## src/rtl/noc_pkg.sv

```systemverilog
// Shared defaults and the flit type for the NoC link-buffer slice.
package noc_pkg;

  localparam int NOC_DATA_W      = 16;
  localparam int NOC_NUM_VC      = 4;
  localparam int NOC_DEPTH       = 4;
  localparam int NOC_CREDIT_INIT = 4;

  typedef logic [NOC_DATA_W-1:0] flit_t;

endpackage

```

## src/rtl/vc_fifo.sv

```systemverilog
// Single virtual-channel flit FIFO; a pop in the same cycle frees a slot
// so a push into a full FIFO still succeeds.
module vc_fifo
  import noc_pkg::*;
#(
  parameter int DATA_W = NOC_DATA_W,
  parameter int DEPTH  = NOC_DEPTH
) (
  input  logic              clk,
  input  logic              reset,
  input  logic              push,
  input  logic              pop,
  input  logic [DATA_W-1:0] data_in,
  output logic              full,
  output logic              empty,
  output logic [DATA_W-1:0] head
);

  localparam int AW   = (DEPTH > 1) ? $clog2(DEPTH) : 1;
  localparam int CNTW = $clog2(DEPTH + 1);

  logic [DATA_W-1:0] mem [DEPTH];
  logic [AW-1:0]     wr_ptr;
  logic [AW-1:0]     rd_ptr;
  logic [CNTW-1:0]   count;
  logic              do_push;
  logic              do_pop;

  assign empty   = (count == '0);
  assign full    = (count == CNTW'(DEPTH));
  assign do_pop  = pop && !empty;
  assign do_push = push && (!full || do_pop);
  assign head    = mem[rd_ptr];

  // DEPTH is a power of two, so pointer overflow is the modulo wrap.
  always_ff @(posedge clk or negedge reset) begin
    if (!reset) begin
      wr_ptr <= '0;
      rd_ptr <= '0;
      count  <= '0;
    end else begin
      if (do_push) wr_ptr <= wr_ptr + AW'(1);
      if (do_pop)  rd_ptr <= rd_ptr + AW'(1);
      case ({do_push, do_pop})
        2'b10:   count <= count + CNTW'(1);
        2'b01:   count <= count - CNTW'(1);
        default: count <= count;
      endcase
    end
  end

  always_ff @(posedge clk) begin
    if (do_push) mem[wr_ptr] <= data_in;
  end

endmodule

```

## src/rtl/vc_link_buffer.sv

```systemverilog
// Per-VC input buffering with credit-based flow control and a round-robin
// output arbiter that emits at most one registered flit per cycle.
module vc_link_buffer
  import noc_pkg::*;
#(
  parameter int DATA_W      = NOC_DATA_W,
  parameter int NUM_VC      = NOC_NUM_VC,
  parameter int DEPTH       = NOC_DEPTH,
  parameter int CREDIT_INIT = NOC_CREDIT_INIT
) (
  input  logic              clk,
  input  logic              reset,
  input  logic [NUM_VC-1:0] valid_i,
  input  logic [DATA_W-1:0] data_i,
  output logic [NUM_VC-1:0] credit_o,
  output logic [NUM_VC-1:0] valid_o,
  output logic [DATA_W-1:0] data_o,
  input  logic [NUM_VC-1:0] credit_i,
  output logic              err_o
);

  localparam int VW = $clog2(NUM_VC);
  localparam int CW = $clog2(CREDIT_INIT + 1);
  localparam logic [CW-1:0] CREDIT_MAX = CW'(CREDIT_INIT);
  localparam logic [VW-1:0] LAST_VC    = VW'(NUM_VC - 1);

  // Handshake: upstream pushes are fire-and-forget (valid_i only, the sender
  // owns credits); downstream sees valid_o with no ready and returns
  // credit_i one pulse per freed slot.

  logic              multi_hot;
  logic [NUM_VC-1:0] push;
  logic [NUM_VC-1:0] fifo_full;
  logic [NUM_VC-1:0] fifo_empty;
  logic [NUM_VC-1:0] eligible;
  logic [NUM_VC-1:0] gnt;
  logic [NUM_VC-1:0] drop;
  logic [NUM_VC-1:0] credit_sat;
  logic [DATA_W-1:0] heads [NUM_VC];
  logic [CW-1:0]     credit_q [NUM_VC];
  logic [VW-1:0]     last_grant;
  logic [VW-1:0]     gnt_idx;
  logic [VW-1:0]     cand;
  logic              any_gnt;

  assign multi_hot = |(valid_i & (valid_i - NUM_VC'(1)));

  for (genvar v = 0; v < NUM_VC; v++) begin : g_vc
    assign push[v]       = valid_i[v] & ~multi_hot;
    assign eligible[v]   = ~fifo_empty[v] & (credit_q[v] != '0);
    assign drop[v]       = push[v] & fifo_full[v] & ~gnt[v];
    assign credit_sat[v] = credit_i[v] & ~gnt[v] & (credit_q[v] == CREDIT_MAX);

    vc_fifo #(
      .DATA_W (DATA_W),
      .DEPTH  (DEPTH)
    ) u_fifo (
      .clk     (clk),
      .reset   (reset),
      .push    (push[v]),
      .pop     (gnt[v]),
      .data_in (data_i),
      .full    (fifo_full[v]),
      .empty   (fifo_empty[v]),
      .head    (heads[v])
    );

    // A grant and a returned credit on the same edge cancel out.
    always_ff @(posedge clk or negedge reset) begin
      if (!reset) begin
        credit_q[v] <= CREDIT_MAX;
      end else if (gnt[v] && !credit_i[v]) begin
        credit_q[v] <= credit_q[v] - CW'(1);
      end else if (credit_i[v] && !gnt[v] && (credit_q[v] != CREDIT_MAX)) begin
        credit_q[v] <= credit_q[v] + CW'(1);
      end
    end
  end

  // Search starts one past the last winner so every eligible VC is served
  // within NUM_VC grants.
  always_comb begin
    gnt     = '0;
    gnt_idx = last_grant;
    any_gnt = 1'b0;
    cand    = '0;
    for (int i = 1; i <= NUM_VC; i++) begin
      cand = VW'((int'(last_grant) + i) % NUM_VC);
      if (!any_gnt && eligible[cand]) begin
        any_gnt = 1'b1;
        gnt_idx = cand;
      end
    end
    if (any_gnt) gnt[gnt_idx] = 1'b1;
  end

  always_ff @(posedge clk or negedge reset) begin
    if (!reset) begin
      valid_o    <= '0;
      credit_o   <= '0;
      data_o     <= '0;
      err_o      <= 1'b0;
      last_grant <= LAST_VC;
    end else begin
      valid_o  <= gnt;
      credit_o <= gnt;
      if (any_gnt) begin
        data_o     <= heads[gnt_idx];
        last_grant <= gnt_idx;
      end
      if (multi_hot || (|drop) || (|credit_sat)) err_o <= 1'b1;
    end
  end

endmodule

```

## config.mk

```make
export PLATFORM = asap7
export DESIGN_NAME = vc_link_buffer
export DESIGN_NICKNAME = d
export VERILOG_FILES = /design/src/rtl/noc_pkg.sv /design/src/rtl/vc_fifo.sv /design/src/rtl/vc_link_buffer.sv
export SDC_FILE = /design/constraint.sdc
export NUM_CORES = 1
export LEC_CHECK = 0
export BUFFER_PORTS_ARGS = -buffer_cell BUFx2_ASAP7_75t_R
export CELL_PAD_IN_SITES_DETAIL_PLACEMENT = 1
export CELL_PAD_IN_SITES_GLOBAL_PLACEMENT = 1
export CORE_ASPECT_RATIO = 0.8
export CORE_MARGIN = 3
export CORE_UTILIZATION = 54
export CORNER = BC
export CTS_CLUSTER_SIZE = 25
export DETAILED_ROUTE_END_ITERATION = 10
export PLACE_DENSITY = 0.92
export SETUP_SLACK_MARGIN = 10.0
export SYNTH_ARGS = -nofsm -noshare
export SYNTH_HDL_FRONTEND = slang
export SYNTH_SLANG_ARGS = --single-unit
```

## constraint.sdc

```tcl
# times in ps, capacitances in fF
create_clock -name clk -period 571 [get_ports clk]
set_input_delay 114.2 -clock clk [delete_from_list [all_inputs] [get_ports clk]]
set_output_delay 114.2 -clock clk [all_outputs]
set_load 2 [all_outputs]
```

# == Yosys cells after proc, flatten, opt, wreduce, memory -nomap -nowiden ==
# Memory sizes are Yosys's and may differ from the RTL's.
# Index checks and enable logic that the tools add are counted.
# word_totals
elab_cells,225
out_inout_bits,25
register_bits,63
n_memories,4
rom_bits,0
inputBits,26
latch_bits,0
mem_bits_rw,256
# classes
shifts,0
mux,42
n_mul,0
n_div,0
order_cmp,7
n_bitwise,35
reduce_logical,68
add_sub_neg,29
eq_ne,20
# memory_table
name,depth,word_bits,read_ports,rd_ports_with_merged_regs,wr,line,source
g_vc[0].u_fifo.mem,4,16,1,0,1,vc_fifo.sv:22,logic [DATA_W-1:0] mem [DEPTH];
g_vc[1].u_fifo.mem,4,16,1,0,1,vc_fifo.sv:22,
g_vc[2].u_fifo.mem,4,16,1,0,1,vc_fifo.sv:22,
g_vc[3].u_fifo.mem,4,16,1,0,1,vc_fifo.sv:22,
# op_table
operator,count
$bmux W16 S2,1
$mux W16,2
$add A3 B1 Y3 const B,8
$and A1 B1 Y1,24
$eq A3 B3 Y1 const B,8
$logic_and A1 B1 Y1,24
$mux W3,8
$pmux W3 S2,4
$sub A3 B1 Y3 const B,8
$add A2 B1 Y2 const B,10
$logic_not A1 Y1,19
$mux W1,17
$reduce_bool A2 Y1,8
$lt A2 B3 Y1 const B,5
$logic_not A3 Y1,4
$ne A3 B3 Y1 const B,4
$reduce_bool A3 Y1,4
$reduce_or A4 Y1,3
$not A1 Y1,9
$bmux W1 S2,4
$eq A2 B1 Y1 const B,4
$eq A2 B2 Y1 const B,4
$mux W2,4
$logic_or A1 B1 Y1,6
8 further kinds,9

# == Longest topological paths before layout ==
# Gate-level depths: netlist (run 1).
# depth
depth_word,25
ltp_mapped,10
depth_no_buf,8

# == Modules after synthesis ==
# From an unflattened synthesis (run 1), not the netlist that was laid out.
# hier_totals
hier_cells,1836
area_unflattened_um2,237.814
# modules_own_cells
module,area_per_inst_um2,n_inst,seq_area_each_um2,cells_each
vc_fifo,49.310,4,21.316,381
vc_link_buffer,40.576,1,13.268,312

# == Worst setup path after synthesis (run 1) ==
# Ideal clock, no wire load.
# synth_timing
path_type,input -> register
start,input port valid_i[3]
end,memory g_vc[3].u_fifo.mem[0][10] (netlist name)
path_stages,7
slack_ps,292.0
path_buffers,1
t_arrival_ps,263.9
t_required_ps,555.9
setup_time_ps,15.1
path_cell_list,INVx1 > OR4x1 > AO21x1 > AO21x1 > BUFx3 > NAND2x1 > OA21x2
# synth_via
elab_chain_cells,8
# synth_rtl
element,line,source
from (decl),vc_link_buffer.sv:13,"input logic [NUM_VC-1:0] valid_i,"
$sub A4 B1 Y4,vc_link_buffer.sv:46,assign multi_hot = |(valid_i & (valid_i - NUM_VC'(1)));
$and A4 B4 Y4,vc_link_buffer.sv:46,
$reduce_or A4 Y1,vc_link_buffer.sv:46,
$not A1 Y1,vc_link_buffer.sv:49,assign push[v] = valid_i[v] & ~multi_hot;
$and A1 B1 Y1 (*),vc_link_buffer.sv:49,
$logic_and A1 B1 Y1 (*),vc_fifo.sv:32,assign do_push = push && (!full || do_pop);
$mux W1 (*),vc_fifo.sv:53,if (do_push) mem[wr_ptr] <= data_in;
$mux W1 (not written as such) (*),vc_fifo.sv:53,
to (decl),vc_fifo.sv:22,
# Mark *: on every way between the ends. The rest lies on a longest branch, timed or not.

# == Worst setup path in the final report (run 1) ==
# layout_timing
start,register credit_q[6] (netlist name)
end,memory g_vc[2].u_fifo.mem[1][7] (netlist name)
# layout_via
elab_chain_cells,24
word_cells_on_any_way,35
classes_between,order compare (2); mux (21); bitwise (1); reduce/logical (11)
# layout_rtl
element,line,source
from (decl),vc_link_buffer.sv:40,logic [CW-1:0] credit_q [NUM_VC];
"from (signal, indexed assignment)",vc_link_buffer.sv:73,credit_q[v] <= credit_q[v] - CW'(1);
"from (signal, indexed assignment)",vc_link_buffer.sv:75,credit_q[v] <= credit_q[v] + CW'(1);
$reduce_bool A3 Y1 (*),vc_link_buffer.sv:50,assign eligible[v] = ~fifo_empty[v] & (credit_q[v] != '0);
$and A1 B1 Y1 (*),vc_link_buffer.sv:50,
$bmux W1 S2,vc_link_buffer.sv:89,if (!any_gnt && eligible[cand]) begin
$mux W1 (not written as such),vc_link_buffer.sv:89,
$mux W1,vc_link_buffer.sv:89,
$logic_not A1 Y1,vc_link_buffer.sv:89,
$logic_and A1 B1 Y1,vc_link_buffer.sv:89,
$mux W1,vc_link_buffer.sv:89,
(+8 left out),n/a,
$mux W1 (not written as such),vc_link_buffer.sv:94,if (any_gnt) gnt[gnt_idx] = 1'b1;
$demux W1 S2,vc_link_buffer.sv:94,
$mux W4 (*),vc_link_buffer.sv:94,
$logic_and A1 B1 Y1 (*),vc_fifo.sv:31,assign do_pop = pop && !empty;
$logic_or A1 B1 Y1 (*),vc_fifo.sv:32,
$logic_and A1 B1 Y1 (*),vc_fifo.sv:32,
$mux W1 (*),vc_fifo.sv:53,
$mux W1 (not written as such) (*),vc_fifo.sv:53,
to (decl),vc_fifo.sv:22,
# Mark *: on every way between the ends. The rest lies on a longest branch, timed or not. The select of a mux whose other input is x is not followed.

==> results of run 1 <==
[routing by layer]
| layer | up-vias | GRT usage [%] |
|---|---|---|
| M1 | 5881 | - |
| M3 | 636 | 16.4 |
| M7 | - | 0 |
| M2 | 8670 | 16.7 |
| M6 | 0 | 0 |
| M5 | 0 | 1.12 |
| M4 | 59 | 1.84 |
[through the flow]
stage / power (uW) / hold slack (ps) / area, um^2 / std cells / utilization [%]
after floorplan: 4230 / 43.3 / 237 / 1871 / -
after global placement: 4370 / 44.6 / 234 / 1921 / 54.8
after detailed placement: 4440 / 44.9 / 235 / 1922 / 54.9
after CTS: 5000 / 45.5 / 241 / 1951 / 56.3
after global routing: 5150 / 46.0 / 241 / 1951 / 56.3
final: 5000 / 45.3 / 241 / 1951 / 56.3
[flip-flops by register name (all words and copies together), names as in the netlist]
| register | cells |
|---|---|
| credit_o | 4 |
| credit_q | 12 |
| data_o | 16 |
| err_o | 1 |
| g_vc.u_fifo.count | 12 |
| g_vc.u_fifo.mem | 256 |
| g_vc.u_fifo.rd_ptr | 8 |
| g_vc.u_fifo.wr_ptr | 8 |
| last_grant | 2 |
[worst max-delay path: cells and delay by family, from the launching register on]
kind             cells  cell delay (ps)
flip-flops           1               69
AO/OA/AOI/OAI        4              227
AND/OR/NAND/NOR      1               27
[layout by cell type (no fill, tap or decap), types with 5 or more instances in the layout]
master       netlist  layout
BUFx2            100      54
DFFASRHQNx1       63      63
AO22x1             9       9
NOR2x1            50      50
AO211x2           14      14
DFFHQNx1         256     256
TIEHIx1            1      63
OR2x2              9       9
NAND2x1          369     369
OR3x1             23      23
AND3x1            12      12
AND4x1             5       5
OAI21x1           12      12
XNOR2x2           31      31
NAND3x1            5       5
INVx1            189     189
AND2x2            38      38
AO21x1           113     113
AO33x2             7       7
OR4x1             39      39
BUFx16f            0      14
OA211x2           99      99
OA21x2           294     294
[kinds of logic after synthesis]
group / count (synthesis)
AOI/OAI and AO/OA: 559
xor gates and xnor gates: 37
adders and majority gates: 1
buffers and inverters: 333
DFF: 319
other: 1
and+or+nand+nor: 559
[layout make-up]
type                            count  area, um^2  share of cell area, %
Clock inverter                      5       0.394                  0.164
Multi-Input combinational cell   1156         116                   48.3
Tie cell                           63        2.76                   1.15
Clock buffer                       24        5.66                   2.35
Tap cell                          136        3.97                   1.65
Timing Repair Buffer               57        4.61                   1.92
Sequential cell                   319        98.5                   41.0
Inverter                          191        8.40                   3.49
[path summary, 6_finish.rpt]
path | to | depth (start not counted)
min reg2reg | g_vc[2].u_fifo.mem[0][6] | 2
min in group asynchronous | data_o[11] | 2
max reg2reg | g_vc[2].u_fifo.mem[1][7] | 5
max in group asynchronous | credit_q[5] | 2
max | g_vc[2].u_fifo.mem[1][7] | 5
min | g_vc[2].u_fifo.mem[0][6] | 2
[synth_stat cells, types with 2 or more instances]
master,count,area (um^2)
AND2x2,38,3.32
AND3x1,12,1.05
AND4x1,5,0.510
AO211x2,14,3.27
AO21x1,113,9.89
AO21x2,2,0.204
AO22x1,9,1.18
AO32x1,4,0.467
AO33x2,7,1.02
AOI21x1,3,0.350
BUFx2,100,7.29
BUFx3,29,2.54
BUFx4f,9,1.05
BUFx6f,4,0.583
DFFASRHQNx1,63,23.9
DFFHQNx1,256,74.6
INVx1,189,8.27
NAND2x1,369,32.3
NAND3x1,5,0.802
NOR2x1,50,4.37
NOR3x1,3,0.481
OA211x2,99,11.5
OA21x2,294,30.0
OAI21x1,12,1.40
OR2x2,9,0.787
OR3x1,23,2.01
OR4x1,39,3.98
OR5x1,2,0.233
XNOR2x1,2,0.350
XNOR2x2,31,4.97
XOR2x2,4,0.642
[where the power goes]
part           internal [uW]  switching, uW
combinational           1410           1040
sequential              1570            414
clock                    274            294
total                   3250           1740
==> results.cfg, run 1 <==
[floorplanning]
num_rows = 68
core-area_um2 = 427
initial_core_util_pct = 54.9
fp.dieW_um = 29.3
die_area_um2 = 722
pin_count = 51
fp.dieH_um = 24.6

[synth]
synth_ff_type = DFFHQNx1
syn_avg_cell_area_um2 = 0.130
synth_compound_area_share_pct = 25.4
synth_seq_area_share_pct = 42.0
ys_async_sr_fraction_pct = 19.7
yosys.area_share.xor_xnor_pct = 2.54
mappedNetlistArea_um2 = 235
synth_comb_area_leader = compound AO/OA/AOI/OAI gates
synthAdderAreaFrac_pct = 0.0559
synth_cell_type_count = 41
synth-simple-area-share_pct = 21.5
yosysWarnings = 1
syn_inst = 1809
ys_ff_latch = 319

[final_layout]
syn_to_final_growth_pct = 2.50
nets = 1831
drive_gt1_share_pct = 32.6
diodes = 0
fill_cells = 2901

[cts]
ctsResizeCount = 0
clk_pin_slew_ps = 14
cts_made_buffers = 17
clk_latency_ps = 67
cts_buffer_depth = 3
postCtsHoldBufs = 0
htreeDepth = 1
cts_num_sinks = 319
cts_setup_buffers = 0
cts_root_buf = BUFx8
cts_tree = done

[placement]
pre_cts_slack_ps = 198
numPortBuffers = 50
hpwl_mm = 3.20
gp_congestion = 0.549

[sta]
slew-limit-headroom_pct = 29.7
finalSetupViolations = 0
fin_setup_tns_ps = 0
rsz0062_at_grt = false
max_clock_freq_mhz = 2810
hold_violations = 0
tightest_slew_ps = 225
setup_slack_ps = 215
period_minus_slack_ps = 356
fin_skew_ps = 6.81
post-route-period-util_pct = 62.4
maxSlewViolCount = 0

[worst_setup_path]
path_class = flip-flop to flip-flop
max_stage_delay_ps = 79
r2r-start = credit_q[6]
cp-start-kind = flip-flop
crit_chain = AO33x2 > NAND2x1 > AO221x1 > AO211x2 > OA21x2
cp_data_arrival_time_ps = 411
crit_start = credit_q[6]
reg2reg_slack_ps = 215
critPathCaptureType = flip-flop
critPathMaxFanout = 32
crit_required_ps = 626
cpMaxStageDelayCell = AO211x2

[global_route]
grt_max_degree = 65
grt_pass1_wl_mm = 7.34
grt_overflow = 0
grt_pass1_vias = 14300
grtUsageTotal_pct = 7.50

[routing]
dr_wl_m3_mm = 2.38
wire_per_inst_um = 2.39
wl_m4_um = 368
drt-m2-wl_mm = 1.82
viasPerCell = 7.81
ant_nets = 0
drc = 0
highest_layer = M5
first_pass_iters = 4
num_vias = 15200
wirelength_mm = 4.67
drt_iter0_markers = 293

[hold_path]
hp-class = flip-flop to flip-flop
min_from = g_vc[2].u_fifo.mem[0][6]

[pwr]
power_density_mw_per_mm2 = 20800
vdd_ir_drop_max_mv = 6.98
power_leakage_uw = 0.144

[status]
status = completed

[flow_run]
cap_viol_max_count = 0
No activity file was read; power rests on OpenSTA's default activity.
==> run 2, diff against run 1 <==
Settings changed: CORE_UTILIZATION 54 to 46, PLACE_DENSITY 0.92 to 0.84.
Clock period 571 ps to 285 ps, I/O delays scaled along.
==> run 2 against run 1 <==
Sequential share of layout area shrank 1.5 points; routed wire length shrank 0.13%; sequential power grew 91%; flip-flop and latch count is the same; via count is essentially flat; register-to-register slack lost 210 ps; die area grew 13%; critical path depth grew 1; non-clock buffer count grew 69; cell area grew 3.8%; total power grew 100%.
==> results.cfg, run 2 (same netlist as run 1, synthesis figures left out) <==
[placement]
pre_cts_slack_ps = 13.9
hpwl_mm = 3.36
numPortBuffers = 50
gp_congestion = 0.571
dp_cells = 2031

[worst_setup_path]
path_delay_family = compound AO/OA/AOI/OAI gates
max_stage_delay_ps = 53
critPathMaxFanout = 34
path_buf_inv = 0
crit_chain = AO33x2 > AO33x2 > AND2x4 > OR4x1 > OA211x2 > OR3x1
path_class = flip-flop to flip-flop
cpMostUsedCell = AO33x2
crit_required_ps = 344
cp_data_arrival_time_ps = 335
critPathCaptureType = flip-flop
cpMaxStageDelayCell = DFFASRHQNx1
cp-start-kind = flip-flop

[sta]
slew-limit-headroom_pct = 55.8
post-route-period-util_pct = 96.7
rsz0062_at_grt = false
setup_slack_ps = 9.43
fin_skew_ps = 6.58
hold_violations = 0
maxSlewViolCount = 0
finalSetupViolations = 0
worst_hold_slack_ps = 5.93
fin_setup_tns_ps = 0
max_clock_freq_mhz = 3630
tightest_slew_ps = 142
period_minus_slack_ps = 276

[routing]
drt_iter0_markers = 323
wirelength_mm = 4.66
drc = 0
wl_m4_um = 310
ant_nets = 0
highest_layer = M5
drt-m2-wl_mm = 1.93
viasPerCell = 7.38
num_vias = 15300
dr_wl_m3_mm = 2.33
first_pass_iters = 4
wire_per_inst_um = 2.25

[final_layout]
diodes = 0
final_common_cell = NAND2x1
top_register = g_vc.u_fifo.mem
top_regs = g_vc.u_fifo.mem (256), data_o (16)
final_cell_mix = NAND2x1 (369), OA21x2 (294), DFFHQNx1 (256), INVx1 (189), AO21x1 (113)
nets = 1901
final_util_pct = 50.2
drive_gt1_share_pct = 35.1
syn_to_final_growth_pct = 6.42
fill_cells = 3276
largest_reg_flops = 256
final_cells = 2068

[floorplanning]
die_area_um2 = 819
num_rows = 73
fp.dieW_um = 31.3
pin_count = 51
initial_core_util_pct = 47.2
core-area_um2 = 497
fp.dieH_um = 26.2

[hold_path]
hp-class = primary input to asynchronous set/reset pin

[status]
status = completed

[cts]
clk_pin_slew_ps = 17
cts_made_buffers = 17
cts_num_sinks = 319
cts_buffer_depth = 3
cts_tree = done
htreeDepth = 1
postCtsHoldBufs = 0
cts_root_buf = BUFx8
clk_latency_ps = 67

[global_route]
grt_max_degree = 67
grtUsageTotal_pct = 6.71
grt_pass1_vias = 14400
grt_pass1_wl_mm = 7.35
grt_overflow = 0

[pwr]
power_density_mw_per_mm2 = 40900
power_leakage_uw = 0.154
vdd_ir_drop_max_mv = 13.3

[flow_run]
cap_viol_max_count = 0
-- run 2: cell types whose count changed in the layout (fill, tap and decap cells not counted), moves of 2 or more --
cell	delta
BUFx3	+49
BUFx6f	+21
INVx3	-2
INVx5	+2
-- run 2: report_power, final --
group          total [uW]  internal, uW  switching, uW
Sequential           3780          3150            637
Clock                1190           602            588
Combinational        5250          2950           2300
-- run 2: layer usage --
layer	GRT usage, %	vias to the layer above
M7	0	-
M6	0	0
M5	0.867	0
M4	1.53	77
M3	14.2	551
M2	15.7	8607
M1	-	6021
-- run 2: timing repair --
item                       4_1_cts  5_1_grt
setup endpoints to repair        8       22
cloned                           1        0
pin swaps                        0        3
resized for setup                0        1
setup buffers                    0        7
-- run 2: path summary, 6_finish.rpt --
| path | start | to | slack (ps) | cells after the start |
|---|---|---|---|---|
| max in group asynchronous | reset | data_o[9] | 195 | 2 |
| worst max-delay path | credit_q[10] | data_o[9] | 9 | 6 |
| worst min-delay path | reset | credit_o[1] | 6 | 1 |
| worst max register to register | credit_q[10] | data_o[9] | 9 | 6 |
| worst min register to register | g_vc[0].u_fifo.mem[0][13] | g_vc[0].u_fifo.mem[0][13] | 45 | 2 |
| min in group clk | data_i[3] | g_vc[2].u_fifo.mem[0][3] | 23 | 2 |
-- run 2: final cells by class --
type,count,area (um^2),area share [%]
Clock buffer,26,6.21,2.49
Sequential cell,319,98.5,39.5
Timing Repair Buffer,126,11.7,4.68
Tap cell,183,5.34,2.14
Clock inverter,3,0.277,0.111
Multi-Input combinational cell,1157,117,46.7
Inverter,191,8.40,3.36
Tie cell,63,2.76,1.10
-- run 2: per-stage QoR --
| step | instance area [um^2] | power [uW] |
|---|---|---|
| floorplan | 237 | 8480 |
| global placement | 242 | 8920 |
| detailed placement | 242 | 9020 |
| CTS | 249 | 10200 |
| global route | 250 | 10600 |
| finish | 250 | 10200 |
==> run 3, diff against run 2 <==
Settings changed: ABC_AREA set to 1, HOLD_SLACK_MARGIN set to 15.0.
==> run 3 against run 2 <==
The run now ends with negative setup slack unresolved; sequential share of layout area decreased by 8.4 points; first-iteration DRC count increased by 5.9%; cell count increased by 24%; global-route usage increased by 2.1 points; die area increased by 11%; area after synthesis increased by 13%; critical path depth increased by 12; clock-buffer cell count increased by 4.
==> results.cfg, run 3 <==
[floorplanning]
fp.dieW_um = 32.9
num_rows = 78
initial_core_util_pct = 47.1
core-area_um2 = 565
pin_count = 51
fp.dieH_um = 27.5
die_area_um2 = 905

[synth]
synth_ff_type = DFFHQNx1
synth.top_cell.area_share_pct = 28.0
synth_seq_area_share_pct = 37.0
syn_avg_cell_area_um2 = 0.128
synthTopCellsByCount = AO21x1 (392), DFFHQNx1 (256), INVx1 (254)
yosysWarnings = 1
yosysMostFrequentCell = AO21x1
synthTopCellsByArea = DFFHQNx1 (28%), AO21x1 (13%), OAI21x1 (11%)
ys_async_sr_fraction_pct = 19.7
synth_cell_type_count = 29
yosysTopAreaCell = DFFHQNx1
mappedNetlistArea_um2 = 266
ys_ff_latch = 319
syn_inst = 2075

[sta]
finalSetupViolations = 312
period_minus_slack_ps = 327
setup_slack_ps = -42.3
slew-limit-headroom_pct = 22.1
fin_skew_ps = 6.56
worst_hold_slack_ps = 19.2
rsz0062_at_grt = true
maxSlewViolCount = 0
post-route-period-util_pct = 115
fin_setup_tns_ps = -8880
max_clock_freq_mhz = 3060
hold_violations = 0
tightest_slew_ps = 249

[flow_run]
cap_viol_max_count = 0

[status]
status = finished with violations
violations = negative setup slack

[routing]
drc = 0
wirelength_mm = 7.30
first_pass_iters = 6
drt_iter0_markers = 342
viasPerCell = 7.72
wire_per_inst_um = 2.84
num_vias = 19800
ant_nets = 0

[global_route]
grt_use_m3_pct = 19.0
busiest_layer = M2
grt_overflow = 0
grt_max_degree = 39
grt_pass1_vias = 18400
m2_usage_pct = 20.5
grt_pass1_wl_mm = 10.3
grtUsageTotal_pct = 8.79
grtUsagem4_pct = 1.71

[cts]
cts_buffer_depth = 3
clk_latency_ps = 69
htreeDepth = 1
cts_tree = done
cts_num_sinks = 319
cts_root_buf = BUFx8
clk_pin_slew_ps = 14
cts_made_buffers = 18

[placement]
numPortBuffers = 50
post_dp_cell_area_um2 = 288
gp_congestion = 0.572
hpwl_mm = 4.96

[worst_setup_path]
critPathCaptureType = flip-flop
cp_data_arrival_time_ps = 381
cp-start-kind = flip-flop
critPathMaxFanout = 8
crit_required_ps = 338
path_class = flip-flop to flip-flop

[final_layout]
fin_area_um2 = 318
final_common_cell = AO21x1
final_cell_mix = AO21x1 (391), DFFHQNx1 (256), INVx1 (251), OAI21x1 (250), BUFx3 (193)
syn_to_final_growth_pct = 19.4
top_regs = g_vc.u_fifo.mem (256), data_o (16)
nets = 2387
top_register = g_vc.u_fifo.mem
diodes = 0
drive_gt1_share_pct = 25.3
largest_reg_flops = 256

[hold_path]
hp-class = primary input to asynchronous set/reset pin
## run 3: cell types whose count changed after synthesis, sizes merged, moves of 39 or more
| cell | before | now |
|---|---|---|
| NOR3 | 4 | 43 |
| OA21 | 294 | 16 |
| INV | 191 | 257 |
| OA211 | 99 | 0 |
| OR4 | 39 | 0 |
| NAND3 | 5 | 125 |
| OAI21 | 12 | 250 |
| AO21 | 115 | 392 |
| NAND2 | 370 | 195 |
| NOR2 | 50 | 111 |
| AOI21 | 3 | 102 |
## run 3: what timing repair did
| item | in CTS | in global routing |
|---|---|---|
| hold buffers | 2 | 0 |
| endpoints found under the setup margin | 313 | 314 |
| setup buffers | 39 | 46 |
| gates cloned | 12 | 14 |
| resized for setup | 82 | 133 |
| pin swaps | 59 | 82 |
| endpoints found under the hold margin | 3 | 0 |
## run 3: kinds of logic (layout without fill, tap and decap cells)
logic type | count (synthesis) | count (layout) | share of synthesized area [%]
AO/OA/AOI/OAI | 763 | 763 | 29.1
AND/OR/NAND/NOR | 542 | 542 | 22.7
buffers and inverters | 411 | 647 | 8.81
flip-flops | 319 | 319 | 37.0
XOR/XNOR | 39 | 39 | 2.35
other | 1 | 63 | 0.0164
## run 3: stage by stage
| stage | utilization, % | cells | worst slack, ps |
|---|---|---|---|
| 6_report | 56.2 | 2569 | -42.3 |
| 5_1_grt | 56.2 | 2569 | -50.2 |
| 4_1_cts | 53.9 | 2513 | -21.8 |
| 3_5_place_dp | 51.0 | 2431 | -30.3 |
| 3_3_place_gp | 51.0 | 2431 | -25.7 |
| 2_1_floorplan | - | 2137 | -40.7 |
## run 3: layout make-up
class                           count  area [um^2]
Clock buffer                       30         7.51
Clock inverter                      2        0.452
Tap cell                          196         5.72
Fill cell                        3820          247
Multi-Input combinational cell   1344          153
Tie cell                           63         2.76
Inverter                          257         11.5
Timing Repair Buffer              358         38.7
Sequential cell                   319         98.5
## run 3: worst max-delay path: stages, from the launching register on
cell and delay [ps]:
DFFASRHQNx1 51, NAND2x1 14, NOR2x1 19, OAI21x1 11
NAND2x1 15, NAND2x1 14, BUFx6f 16, BUFx3 13
NAND2x2 9, AOI21x1 8, OAI21x1 16, NOR2x1 11
AOI21x1 19, NOR2x2 15, BUFx6f 20, NAND2x2 16
BUFx6f 22, NAND2x2 8, OAI21x1 6
## run 3: layer usage
metal  vias to the layer above  wire, um
M7                           -         0
M6                           0         0
M5                           2        98
M4                          97       787
M3                        1139      3790
M2                       11400      2620
M1                        7245         -
## run 3: worst paths after layout
| check | cells past startpoint | startpoint | to | slack [ps] |
|---|---|---|---|---|
| max | 18 | g_vc[0].u_fifo.count[1] | g_vc[1].u_fifo.mem[1][15] | -42 |
| min in group clk | 3 | data_i[12] | g_vc[1].u_fifo.mem[3][12] | 23 |
| min | 2 | reset | credit_q[9] | 19 |
| max reg2reg | 18 | g_vc[0].u_fifo.count[1] | g_vc[1].u_fifo.mem[1][15] | -42 |
| max in group asynchronous | 3 | reset | data_o[6] | 173 |
| min reg2reg | 3 | g_vc[2].u_fifo.mem[2][12] | g_vc[2].u_fifo.mem[2][12] | 42 |
Power of run 3 is left out: the tool's default activity adds up to more than one toggle a clock period on the data nets, which glitch-free logic cannot reach.
